[src/rtl/pht_predictor.sv]
// Branch direction predictor: a table of saturating counters indexed bimodally or
// gshare-style, with a one-cycle prediction path and a non-speculative update port.
module pht_predictor #(
  parameter int unsigned PC_W    = 32,
  parameter int unsigned INDEX_W = 4,
  parameter int unsigned CTR_W   = 2,
  parameter int unsigned HIST_W  = 4,
  parameter int unsigned GSHARE  = 1,
  parameter int unsigned STAT_W  = 16
) (
  input  logic               clk,
  input  logic               rst_n,
  input  logic               request,
  input  logic [PC_W-1:0]    req_pc,
  output logic               prediction,
  output logic               pred_valid,
  output logic [INDEX_W-1:0] pred_index,
  input  logic               result,
  input  logic [INDEX_W-1:0] res_index,
  input  logic               taken,
  input  logic               res_pred,
  output logic [STAT_W-1:0]  lookups,
  output logic [STAT_W-1:0]  mispredicts
);

  localparam int unsigned      ENTRIES  = 1 << INDEX_W;
  localparam logic [CTR_W-1:0] CTR_INIT = CTR_W'((1 << (CTR_W - 1)) - 1);
  localparam logic [CTR_W-1:0] CTR_MAX  = {CTR_W{1'b1}};
  localparam logic [STAT_W-1:0] STAT_MAX = {STAT_W{1'b1}};

  logic [CTR_W-1:0]   pht [ENTRIES];
  logic [HIST_W-1:0]  ghr;

  logic [INDEX_W-1:0] req_idx_c;
  logic [INDEX_W-1:0] hist_idx_c;
  logic [CTR_W-1:0]   res_ctr_c;
  logic [CTR_W-1:0]   res_ctr_next_c;
  logic [HIST_W-1:0]  ghr_next_c;
  logic               unused_pc_bits;

  // Only the word-aligned index bits of the PC participate in the lookup
  assign unused_pc_bits = ^{req_pc[PC_W-1:INDEX_W+2], req_pc[1:0]};

  // History is zero-extended into the index width; bimodal mode ignores it
  assign hist_idx_c = (GSHARE != 0) ? INDEX_W'(ghr) : '0;
  assign req_idx_c  = req_pc[INDEX_W+1:2] ^ hist_idx_c;

  // Saturating step of the counter being trained
  always_comb begin
    res_ctr_c      = pht[res_index];
    res_ctr_next_c = res_ctr_c;
    if (taken) begin
      if (res_ctr_c != CTR_MAX) res_ctr_next_c = res_ctr_c + CTR_W'(1);
    end else begin
      if (res_ctr_c != '0) res_ctr_next_c = res_ctr_c - CTR_W'(1);
    end
  end

  // Shift-in form also covers a single-bit history register
  assign ghr_next_c = HIST_W'({ghr, taken});

  // Counter table and history; reads below see pre-update contents
  always_ff @(posedge clk or negedge rst_n) begin
    if (!rst_n) begin
      for (int i = 0; i < int'(ENTRIES); i++) pht[i] <= CTR_INIT;
      ghr <= '0;
    end else if (result) begin
      pht[res_index] <= res_ctr_next_c;
      ghr            <= ghr_next_c;
    end
  end

  // Prediction outputs; value and index hold while no request arrives
  always_ff @(posedge clk or negedge rst_n) begin
    if (!rst_n) begin
      prediction <= 1'b0;
      pred_valid <= 1'b0;
      pred_index <= '0;
    end else begin
      pred_valid <= request;
      if (request) begin
        prediction <= pht[req_idx_c][CTR_W-1];
        pred_index <= req_idx_c;
      end
    end
  end

  // Saturating performance counters
  always_ff @(posedge clk or negedge rst_n) begin
    if (!rst_n) begin
      lookups     <= '0;
      mispredicts <= '0;
    end else begin
      if (request && (lookups != STAT_MAX)) lookups <= lookups + STAT_W'(1);
      if (result && (taken != res_pred) && (mispredicts != STAT_MAX))
        mispredicts <= mispredicts + STAT_W'(1);
    end
  end

endmodule

[config.mk]
export PLATFORM = ihp-sg13g2
export DESIGN_NAME = pht_predictor
export DESIGN_NICKNAME = d
export VERILOG_FILES = /design/src/rtl/pht_predictor.sv
export SDC_FILE = /design/constraint.sdc
export NUM_CORES = 1
export LEC_CHECK = 0
export BUFFER_PORTS_ARGS = -buffer_cell sg13g2_buf_2
export CAP_MARGIN = 20
export CORE_MARGIN = 25
export CORE_UTILIZATION = 55
export CTS_CLUSTER_SIZE = 6
export DETAILED_ROUTE_END_ITERATION = 6
export GPL_ROUTABILITY_DRIVEN = 0
export GPL_TIMING_DRIVEN = 0
export PLACE_DENSITY = 0.84
export SKIP_CTS_REPAIR_TIMING = 1
export SYNTH_ARGS = -nofsm -noshare
export SYNTH_HDL_FRONTEND = slang
export SYNTH_SLANG_ARGS = --single-unit
[constraint.sdc]
create_clock -name clk -period 1.6 [get_ports clk]
set_input_delay 0.32 -clock clk [delete_from_list [all_inputs] [get_ports clk]]
set_output_delay 0.32 -clock clk [all_outputs]
set_load 0.005 [all_outputs]
---- Word-level counts from Yosys, hierarchy flattened ----
Index checks and enable logic that the tools add are counted.
storage, ports and cells
  register bits after elaboration ......... 74
  bits in latches ......................... 0
  RAM bits ................................ 0
  bits in read-only memories .............. 0
  input bits .............................. 42
  output and inout port bits .............. 38
  word-level logic and storage cells ...... 53
  memories kept ........................... 0
cells by class
  $add $sub $neg .......................... 4
  $mul .................................... 0
  divide/modulo/power cells ............... 0
  order comparisons ....................... 3
  eq/ne operators ......................... 4
  shifts and indexed selects .............. 0
  mux-type cells .......................... 12
  bitwise logic cells ..................... 3
  reductions and logical operators ........ 5
operators by type and width
  cell                   count
  $add 16x1->16 const B  2
  $bwmux 32              1
  $ne 16x16->1 const B   2
  $bmux 2 s4             2
  $mux 2                 8
  $ge 5x5->1 const B     2
  $not 4->5              2
  $demux 2 s4            1
  $lt 5x1->1 const B     1
  $logic_and 1x1->1      4
  $xor 4x4->4            1
  $add 2x1->2 const B    1
  $ne 2x2->1 const B     1
  $reduce_bool 2->1      1
  $sub 2x1->2 const B    1
  $ne 1x1->1             1

---- Depth between registers and ports, before layout ----
Gate-level depths: netlist (run 1).
  depth in word-level cells ............... 8
  mapped depth ............................ 7
  gate-level depth less buffers ........... 5

---- Worst setup path before layout (run 1) ----
OpenSTA, ideal clock, no wires.
  path type ............................... input to register
  from .................................... in req_pc[2]
  to ...................................... reg prediction
  setup time .............................. 0.133 ns
  arrival ................................. 1.094 ns
  required time ........................... 1.467 ns
  path slack .............................. 0.373 ns
  stages on the path ...................... 4
  cells stage by stage .................... xor2_1 > mux4_1 > a22oi_1 > nand4_1
between the ends
  word-level cells in the longest chain between the ends .. 5
RTL lines
  what                                        RTL line  source
  from (decl)                                 14        input logic [PC_W-1:0] req_pc,
  $xor 4x4->4                                 46        assign req_idx_c = req_pc[INDEX_W+1:2] ^ hist_idx_c;
  $not 4->5 (not written as such)             82        prediction <= pht[req_idx_c][CTR_W-1];
  $bmux 2 s4                                  82
  $mux 2 (not written as such) (2 in series)  82
  to (signal assigned)                        82
  to (decl)                                   15        output logic prediction,
No other way between the ends. The select of a mux whose other input is x is not followed.
A chain may end at the register's enable or synchronous reset.

---- Final worst setup path (run 1) ----
  from .................................... in res_index[0]
  to ...................................... reg pht[6] in the netlist's numbering
between the ends
  word-level cells in the longest chain between the ends .. 8
  elaborated cells on any way between the ends .. 17
  those cells by class .................... add/sub (2); order compare (2); eq/ne (1); mux (9); bitwise (1); reduce/logical (2)
RTL lines
  what                                        RTL line  source
  from (decl)                                 19        input logic [INDEX_W-1:0] res_index,
  $not 4->5 (not written as such) (*)         50, 68
  $bmux 2 s4                                  50        res_ctr_c = pht[res_index];
  $mux 2 (not written as such) (2 in series)  50
  $sub 2x1->2, or another cell as far along   55        if (res_ctr_c != '0) res_ctr_next_c = res_ctr_c - CTR_W'(1);
  $mux 2, on equally long branches            55, 53
  $mux 2                                      52        if (taken) begin
  $bwmux 32 (*)                               68        pht[res_index] <= res_ctr_next_c;
  to (signal, indexed assignment)             68
  to (decl)                                   31        logic [CTR_W-1:0] pht [ENTRIES];
Every way passes the cells marked *; elsewhere a longest branch is shown, timed or not. The select of a mux whose other input is x is not followed.

==> results of run 1 <==
## power breakdown
part / internal (mW) / total [mW] / switching [mW]
registers: 3.34 / 3.63 / 0.294
logic: 0.646 / 1.10 / 0.451
clock network: 0.764 / 1.25 / 0.483
## cell families after synthesis
kind of cell / after synthesis / synth area share
buffers and inverters: 18 / 0.0257
flip-flops: 74 / 0.552
XOR/XNOR: 27 / 0.0597
AND/OR/NAND/NOR: 102 / 0.143
AO/OA/AOI/OAI: 16 / 0.0260
multiplexers: 57 / 0.194
## final cells by class
class | instances | area (um2)
buffer | 10 | 125
clock buffer | 17 | 392
clock inverter | 6 | 32.7
fill | 528 | 3930
inverter | 8 | 43.5
multi-input combinational | 202 | 2770
sequential | 74 | 3630
timing repair buffer | 65 | 561
## sequential cells by signal, summed over array words and instances (netlist names)
register,cells
pht,32
lookups,16
mispredicts,16
ghr,4
pred_index,4
pred_valid,1
prediction,1
## critical path: stages
cell and delay [ns]:
buf_2 0.08, buf_8 0.09, buf_1 0.26, mux4_1 0.32, mux2_1 0.15, o21ai_1 0.10
and2_1 0.10, buf_2 0.11, mux2_1 0.11
## stage by stage
step,area (um2),std cells
2_1_floorplan,6570,294
3_3_place_gp,7010,343
3_5_place_dp,7130,359
4_1_cts,7550,382
5_1_grt,7550,382
6_report,7550,382
## cell usage after synthesis (2+ instances only)
master and n:
a21o_1 2, a21oi_1 7, a21oi_2 3, and2_1 7
and3_1 3, and4_1 2, buf_2 4, buf_4 4
dfrbpq_1 74, inv_1 8, mux2_1 45, mux4_1 12
nand2_1 17, nand2b_1 5, nand3_1 12, nand3b_1 2
nand4_1 6, nor2_1 26, nor2b_1 2, nor3_1 9
nor3_2 2, nor4_1 4, nor4_2 2, o21ai_1 3
or2_1 2, xnor2_1 17, xor2_1 10
## metal layers
metal   up-vias  routed length, um  track usage
Metal5        -                  0            0
Metal4        0                149            0
Metal3       21               4710       0.0936
Metal2     1097               6130        0.153
Metal1     1285                  -            -
## worst min-delay path by stage
stage / start / to / cells past startpoint
global route: request / pred_valid / 1
finish: request / pred_valid / 1
detailed placement: mispredicts[3] / mispredicts[3] / 1
floorplan: mispredicts[5] / mispredicts[5] / 1
global placement: mispredicts[5] / mispredicts[5] / 1
CTS: request / pred_valid / 1
==> impl_metrics.toml, run 1 <==
[worst_setup_path]
r2r_end = "prediction"
start_kind = "primary input"
arrival_ns = 1.63
r2r_slack_ns = 0.29
crit_path_max_fanout = 8
worst_setup_path_end_kind = "flip-flop"
rr_worst_depth = 4
endpoint = "pht[6]"
path_class = "in -> reg"
r2r_start = "ghr[0]"
crit_path_start = "res_index[0]"
crit_required_ns = 1.81

[sta]
max_freq_mhz = 704
hold_violations = 0
worst_slack_ns = 0.179
worst_pin_slew_ns = 0.503
fin_skew_ns = 0.00262
period_minus_slack_ns = 1.42
drv_slew = 0
setup_violations = 0
slew_headroom = 0.799
tns_ns = 0
grt_setup_unrepaired = "false"
fanout_violations = 1
holdWs_ns = 0.0838
finalCritPeriodShare = 0.888

[finish]
final_cell_mix = "dfrbpq_1 (74), buf_2 (53), mux2_1 (45)"
nNetsFinal = 420
final_common_cell = "dfrbpq_1"
area_growth_pct = 15.0
num_antenna_cells = 0
layout-drive-gt1-share = 0.217
final_core_util = 0.658

[synthesis]
synthCells = 294
ys_top_cells_by_area = "dfrbpq_1 (55%), mux2_1 (12%), mux4_1 (7.0%)"
synth_warnings = 1
syn-cell-area_mm2 = 0.00657
syn_nets = 336
ys_types = 31
ys_ff_latch = 74
yosysSeqAreaShare = 0.552
syn_area_per_cell_um2 = 22.3
synthFlopType = "dfrbpq_1"
yosysTopAreaCellShare = 0.552
synth_top_cell_by_area = "dfrbpq_1"

[job]
cap_violations = 0

[cts]
cts_tree = "built"
clockBufferDepth = 2
clkSinkCount = 74
clkLatencyLatePin_ns = 0.33
path_clk_slew_ns = 0.03
cts_buffers = 17
htreeDepth = 4
ctsRootBufferMaster = "buf_4"

[global_routing]
grt_pass1_wl_um = 17100
antenna_found_initial = 0
grtUsageTotal = 0.0600
grt_start_max_net_pins = 17
grt_overflow = 0
grt_pass1_vias = 2516

[die]
initial_core_util = 0.572
core_area_mm2 = 0.0115
pin_count = 80
nWellTaps = 0
std_cell_rows = 28
die_x_um = 159
dieArea_mm2 = 0.0254
die_y_um = 159

[routing]
dr_total_vias = 2403
drt_iter0_drc = 127
via_per_inst = 6.29
drtPass1Iterations = 6
drt_wl_total_um = 11000
drc_errors = 0
postRouteAntennaNets = 0
wl_per_cell_um = 28.8

[power]
ir_worst_vdd_uv = 5780
pwr_density_cell_mw_per_mm2 = 791
leakagePower_nw = 296
total_power_mw = 5.97

[worst_hold_path]
hold_path.class = "in -> reg"

[placed_design]
portBuffers = 49
place_ws_ns = -0.150
place_hpwl_um = 8480

[run_status]
status = "complete, but fails checks"
violations = "fanout limit"
No activity file was read; power rests on OpenSTA's default activity.
==> run 2, diff against run 1 <==
- CORE_MARGIN: 25 -> not set
==> run 2 against run 1 <==
The flow still finishes with violations (fanout limit). Cell count stayed put. Flip-flop and latch count unchanged. Die area decreased by 18%. Sequential power is essentially flat. Worst hold slack got worse by 0.0075 ns. Count of clock-buffer cells in the layout is the same. Via count increased by 2.7%. Largest cell class unchanged.
==> impl_metrics.toml, run 2 (synthesis gave the netlist of run 1 again) <==
[run_status]
status = "complete, but fails checks"
violations = "fanout limit"

[global_routing]
antenna_found_initial = 0
grt_pass1_wl_um = 17500
grtUsageTotal = 0.0750
use_metal3 = 0.116
grt_start_max_net_pins = 17
grt_overflow = 0
grt_pass1_vias = 2603
metal2_usage = 0.192
top_usage_layer = "Metal2"
use_metal4 = 0.00197

[cts]
cts_tree = "built"
path_clk_slew_ns = 0.03
cts_buffers = 17
clkSinkCount = 74
htreeDepth = 4
ctsRootBufferMaster = "buf_4"
clkLatencyLatePin_ns = 0.34
clockBufferDepth = 2

[sta]
fin_skew_ns = 0.00338
finalCritPeriodShare = 0.882
slew_headroom = 0.807
grt_setup_unrepaired = "false"
drv_slew = 0
hold_violations = 0
setup_violations = 0
worst_pin_slew_ns = 0.485
holdWs_ns = 0.0763
period_minus_slack_ns = 1.41
fanout_violations = 1
max_freq_mhz = 708

[finish]
regArea_mm2 = 0.00363
largest_reg_flops = 32
multi_input_area_mm2 = 0.00277
finalInstanceArea_mm2 = 0.00755
top_register = "pht"
final_cell_mix = "dfrbpq_1 (74), buf_2 (53), mux2_1 (45)"
nNetsFinal = 420
final_common_cell = "dfrbpq_1"
num_antenna_cells = 0
layout-drive-gt1-share = 0.217
fillerInstances = 517
reg_top3 = "pht x32, lookups x16, mispredicts x16"
area_growth_pct = 15.0

[routing]
dr_total_vias = 2469
via_per_inst = 6.46
postRouteAntennaNets = 0
drt_iter0_drc = 164
drt_wl_total_um = 11000
drtPass1Iterations = 4
drc_errors = 0
wl_metal4_um = 345
dr_wl_metal3_um = 4770
drt-metal2-wl_um = 5870
wl_per_cell_um = 28.7

[worst_setup_path]
max_stage_delay_ns = 0.30
path_cells = "buf_2 -> buf_8 -> buf_1 -> mux4_1 -> mux2_1 -> o21ai_1 -> and2_1 -> buf_2 -> mux2_1"
path_class = "in -> reg"
crit_path_max_fanout = 8
worst_setup_path_end_kind = "flip-flop"
crit_required_ns = 1.81
arrival_ns = 1.63
start_kind = "primary input"
cp_slowest_cell = "mux4_1"

[die]
initial_core_util = 0.570
pin_count = 80
dieArea_mm2 = 0.0208
nWellTaps = 0
die_x_um = 144
std_cell_rows = 28
core_area_mm2 = 0.0115
die_y_um = 144

[power]
pwr_density_cell_mw_per_mm2 = 792
leakagePower_nw = 302
ir_worst_vdd_uv = 5890

[placed_design]
place_area_mm2 = 0.00713
portBuffers = 49
place_hpwl_um = 8110

[worst_hold_path]
hold_path.class = "in -> reg"

[job]
cap_violations = 0
[run 2: where the power goes]
part           internal, mW  switching, mW  total [mW]
sequential             3.34          0.288        3.62
combinational         0.646          0.449        1.10
clock                 0.765          0.498        1.26
[run 2: path summary, 6_finish.rpt]
kind,startpoint,to,slack (ns),cells past startpoint
worst min-delay path,request,pred_valid,0.08,1
worst max register to register,ghr[0],prediction,0.31,4
min in group asynchronous,rst_n,pht[29],0.36,2
worst max-delay path,res_index[0],pht[12],0.19,9
worst min register to register,mispredicts[3],mispredicts[3],0.29,1
max in group asynchronous,rst_n,pht[21],0.66,4
[run 2: cell type report]
type / count / area share
Buffer: 10 / 0.0166
Clock buffer: 17 / 0.0519
Clock inverter: 6 / 0.00432
Inverter: 8 / 0.00577
Multi-Input combinational cell: 202 / 0.367
Sequential cell: 74 / 0.480
Timing Repair Buffer: 65 / 0.0742
[run 2: metal layers]
layer	part of all wire	up-vias
Metal5	0	-
Metal4	0.031	0
Metal3	0.43	75
Metal2	0.53	1105
Metal1	-	1289
[run 2: through the flow]
| step | setup WS (ns) | util | TNS, ns | instances | total power, mW |
|---|---|---|---|---|---|
| global route | 0.121 | 0.655 | 0 | 382 | 6.25 |
| CTS | 0.188 | 0.655 | 0 | 382 | 6.01 |
| global placement | 0.150 | 0.608 | 0 | 343 | 4.68 |
| detailed placement | -0.151 | 0.618 | -3.57 | 359 | 4.74 |
| floorplan | 0.373 | - | 0 | 294 | 4.33 |
| finish | 0.188 | 0.655 | 0 | 382 | 5.98 |
[run 2: worst max-delay path, delay by kind of cell]
| family | cells | cell delay (ns) |
|---|---|---|
| muxes | 3 | 0.58 |
| buffers and inverters | 4 | 0.54 |
| and+or+nand+nor | 1 | 0.10 |
| AOI/OAI and AO/OA | 1 | 0.09 |
==> run 3, diff against run 2 <==
- CORE_MARGIN: not set -> 20
- CTS_CLUSTER_DIAMETER: not set -> 150
- REMOVE_ABC_BUFFERS: not set -> 1
==> run 3 against run 2 <==
The flow still finishes with violations (fanout limit). Cell count decreased by 1.6%. First-iteration DRC count shrank 41%. Worst setup slack got worse by 0.044 ns. Global-route usage shrank 0.74 points. Sequential power about the same. Wire length down 3.1%. Combinational power is 4% lower. Clock power barely moved. Critical path type unchanged. Largest power group unchanged.
==> impl_metrics.toml, run 3 (synthesis gave the netlist of run 1 again) <==
[worst_setup_path]
crit_required_ns = 1.81
rr_worst_depth = 5
worst_setup_path_end_kind = "flip-flop"
max_stage_delay_ns = 0.32
cp_slowest_cell = "mux4_1"
path_class = "in -> reg"
r2r_slack_ns = 0.33
start_kind = "primary input"
r2r_end = "lookups[14]"
r2r_start = "lookups[2]"
path_cells = "buf_2 -> buf_1 -> mux4_1 -> mux2_1 -> o21ai_1 -> and2_1 -> mux2_1"
arrival_ns = 1.67
critical_path.top_delay_family = "multiplexers"
crit_path_max_fanout = 8
crit_top_cell = "mux2_1"
path_buf_inv = 2
crit_cells = 7

[run_status]
violations = "fanout limit"
status = "complete, but fails checks"

[die]
nWellTaps = 0
die_y_um = 149
dieArea_mm2 = 0.0223
core_area_mm2 = 0.0115
die_x_um = 149
initial_core_util = 0.570
std_cell_rows = 28
pin_count = 80

[finish]
area_growth_pct = 13.6
reg_top3 = "pht x32, lookups x16, mispredicts x16"
nNetsFinal = 414
final_cell_mix = "dfrbpq_1 (74), buf_2 (51), mux2_1 (45)"
top_register = "pht"
fillerInstances = 530
layout-drive-gt1-share = 0.202
final_common_cell = "dfrbpq_1"
finalInstanceArea_mm2 = 0.00746
largest_reg_flops = 32
num_antenna_cells = 0

[routing]
drt_iter0_drc = 97
via_per_inst = 6.38
postRouteAntennaNets = 0
drt_wl_total_um = 10600
drtPass1Iterations = 4
drc_errors = 0
wl_per_cell_um = 28.3
dr_total_vias = 2397

[cts]
cts_tree = "built"
clkLatencyLatePin_ns = 0.33
path_clk_slew_ns = 0.03
clockBufferDepth = 2
cts_buffers = 17
clkSinkCount = 74
htreeDepth = 4
ctsRootBufferMaster = "buf_4"

[power]
leakagePower_nw = 306
p_int_mw = 4.72
clock_power_share = 0.210
pwr_density_cell_mw_per_mm2 = 796
total_power_mw = 5.94
p_sw_frac = 0.205
p_comb_frac = 0.178
p_sw_mw = 1.22
ir_worst_vdd_uv = 11700
p_seq_frac = 0.612

[sta]
setup_violations = 0
slew_headroom = 0.813
worst_pin_slew_ns = 0.470
finalCritPeriodShare = 0.910
fin_skew_ns = 0.00466
drv_slew = 0
grt_setup_unrepaired = "false"
hold_violations = 0
fanout_violations = 1
period_minus_slack_ns = 1.46
holdWs_ns = 0.242
max_freq_mhz = 687

[placed_design]
place_hpwl_um = 8140
place_area_mm2 = 0.00704
portBuffers = 51

[job]
cap_violations = 0

[global_routing]
antenna_found_initial = 0
grt_pass1_wl_um = 16800
grt_start_max_net_pins = 17
grtUsageTotal = 0.0675
grt_pass1_vias = 2625
grt_overflow = 0

[worst_hold_path]
hold_depth = 3
hp-start = "request"
min_to = "pred_index[2]"
hold_path.class = "in -> reg"
[run 3: cell type report]
cell class,count,area (um2),area share
sequential,74,3630,0.486
timing repair buffer,69,593,0.0795
clock buffer,17,392,0.0525
multi-input combinational,202,2770,0.372
inverter,8,43.5,0.00584
clock inverter,6,32.7,0.00438
[run 3: how the worst max path moves through the flow]
stage / to / slack (ns) / start
final: pht[30] / 0.14 / res_index[0]
after global routing: pht[30] / 0.10 / res_index[0]
after CTS: pht[30] / 0.15 / res_index[0]
after detailed placement: pht[26] / -0.19 / res_index[0]
after global placement: pht[28] / 0.10 / res_index[0]
after floorplan: prediction / 0.37 / req_pc[2]
[run 3: metal layers]
layer   up-vias  share of wire  GRT usage  wire (um)
Metal5        -              0          0          0
Metal4        0         0.0066          0         70
Metal3       19           0.46      0.111       4910
Metal2     1103           0.53      0.165       5650
Metal1     1275              -          -          -
[run 3: stage by stage]
step | setup slack, ns | instances | util | TNS, ns
global placement | 0.101 | 335 | 0.599 | 0
finish | 0.144 | 376 | 0.647 | 0
CTS | 0.146 | 376 | 0.647 | 0
detailed placement | -0.187 | 353 | 0.610 | -3.93
global route | 0.101 | 376 | 0.647 | 0
floorplan | 0.373 | 284 | - | 0
[run 3: worst register-to-register path, delay by kind of cell, from the launching register on]
family / cells / stage delay (ns)
DFF: 1 / 0.24
and+or+nand+nor: 4 / 0.77
muxes: 1 / 0.16
[run 3: power groups by stage]
| stage | combinational [mW] | clock, mW | sequential [mW] |
|---|---|---|---|
| floorplan | 0.704 | 0 | 3.58 |
| detailed placement | 1.07 | 0 | 3.66 |
| finish | 1.06 | 1.25 | 3.63 |
| CTS | 1.08 | 1.26 | 3.63 |
| global route | 1.16 | 1.35 | 3.68 |
| global placement | 1.02 | 0 | 3.63 |
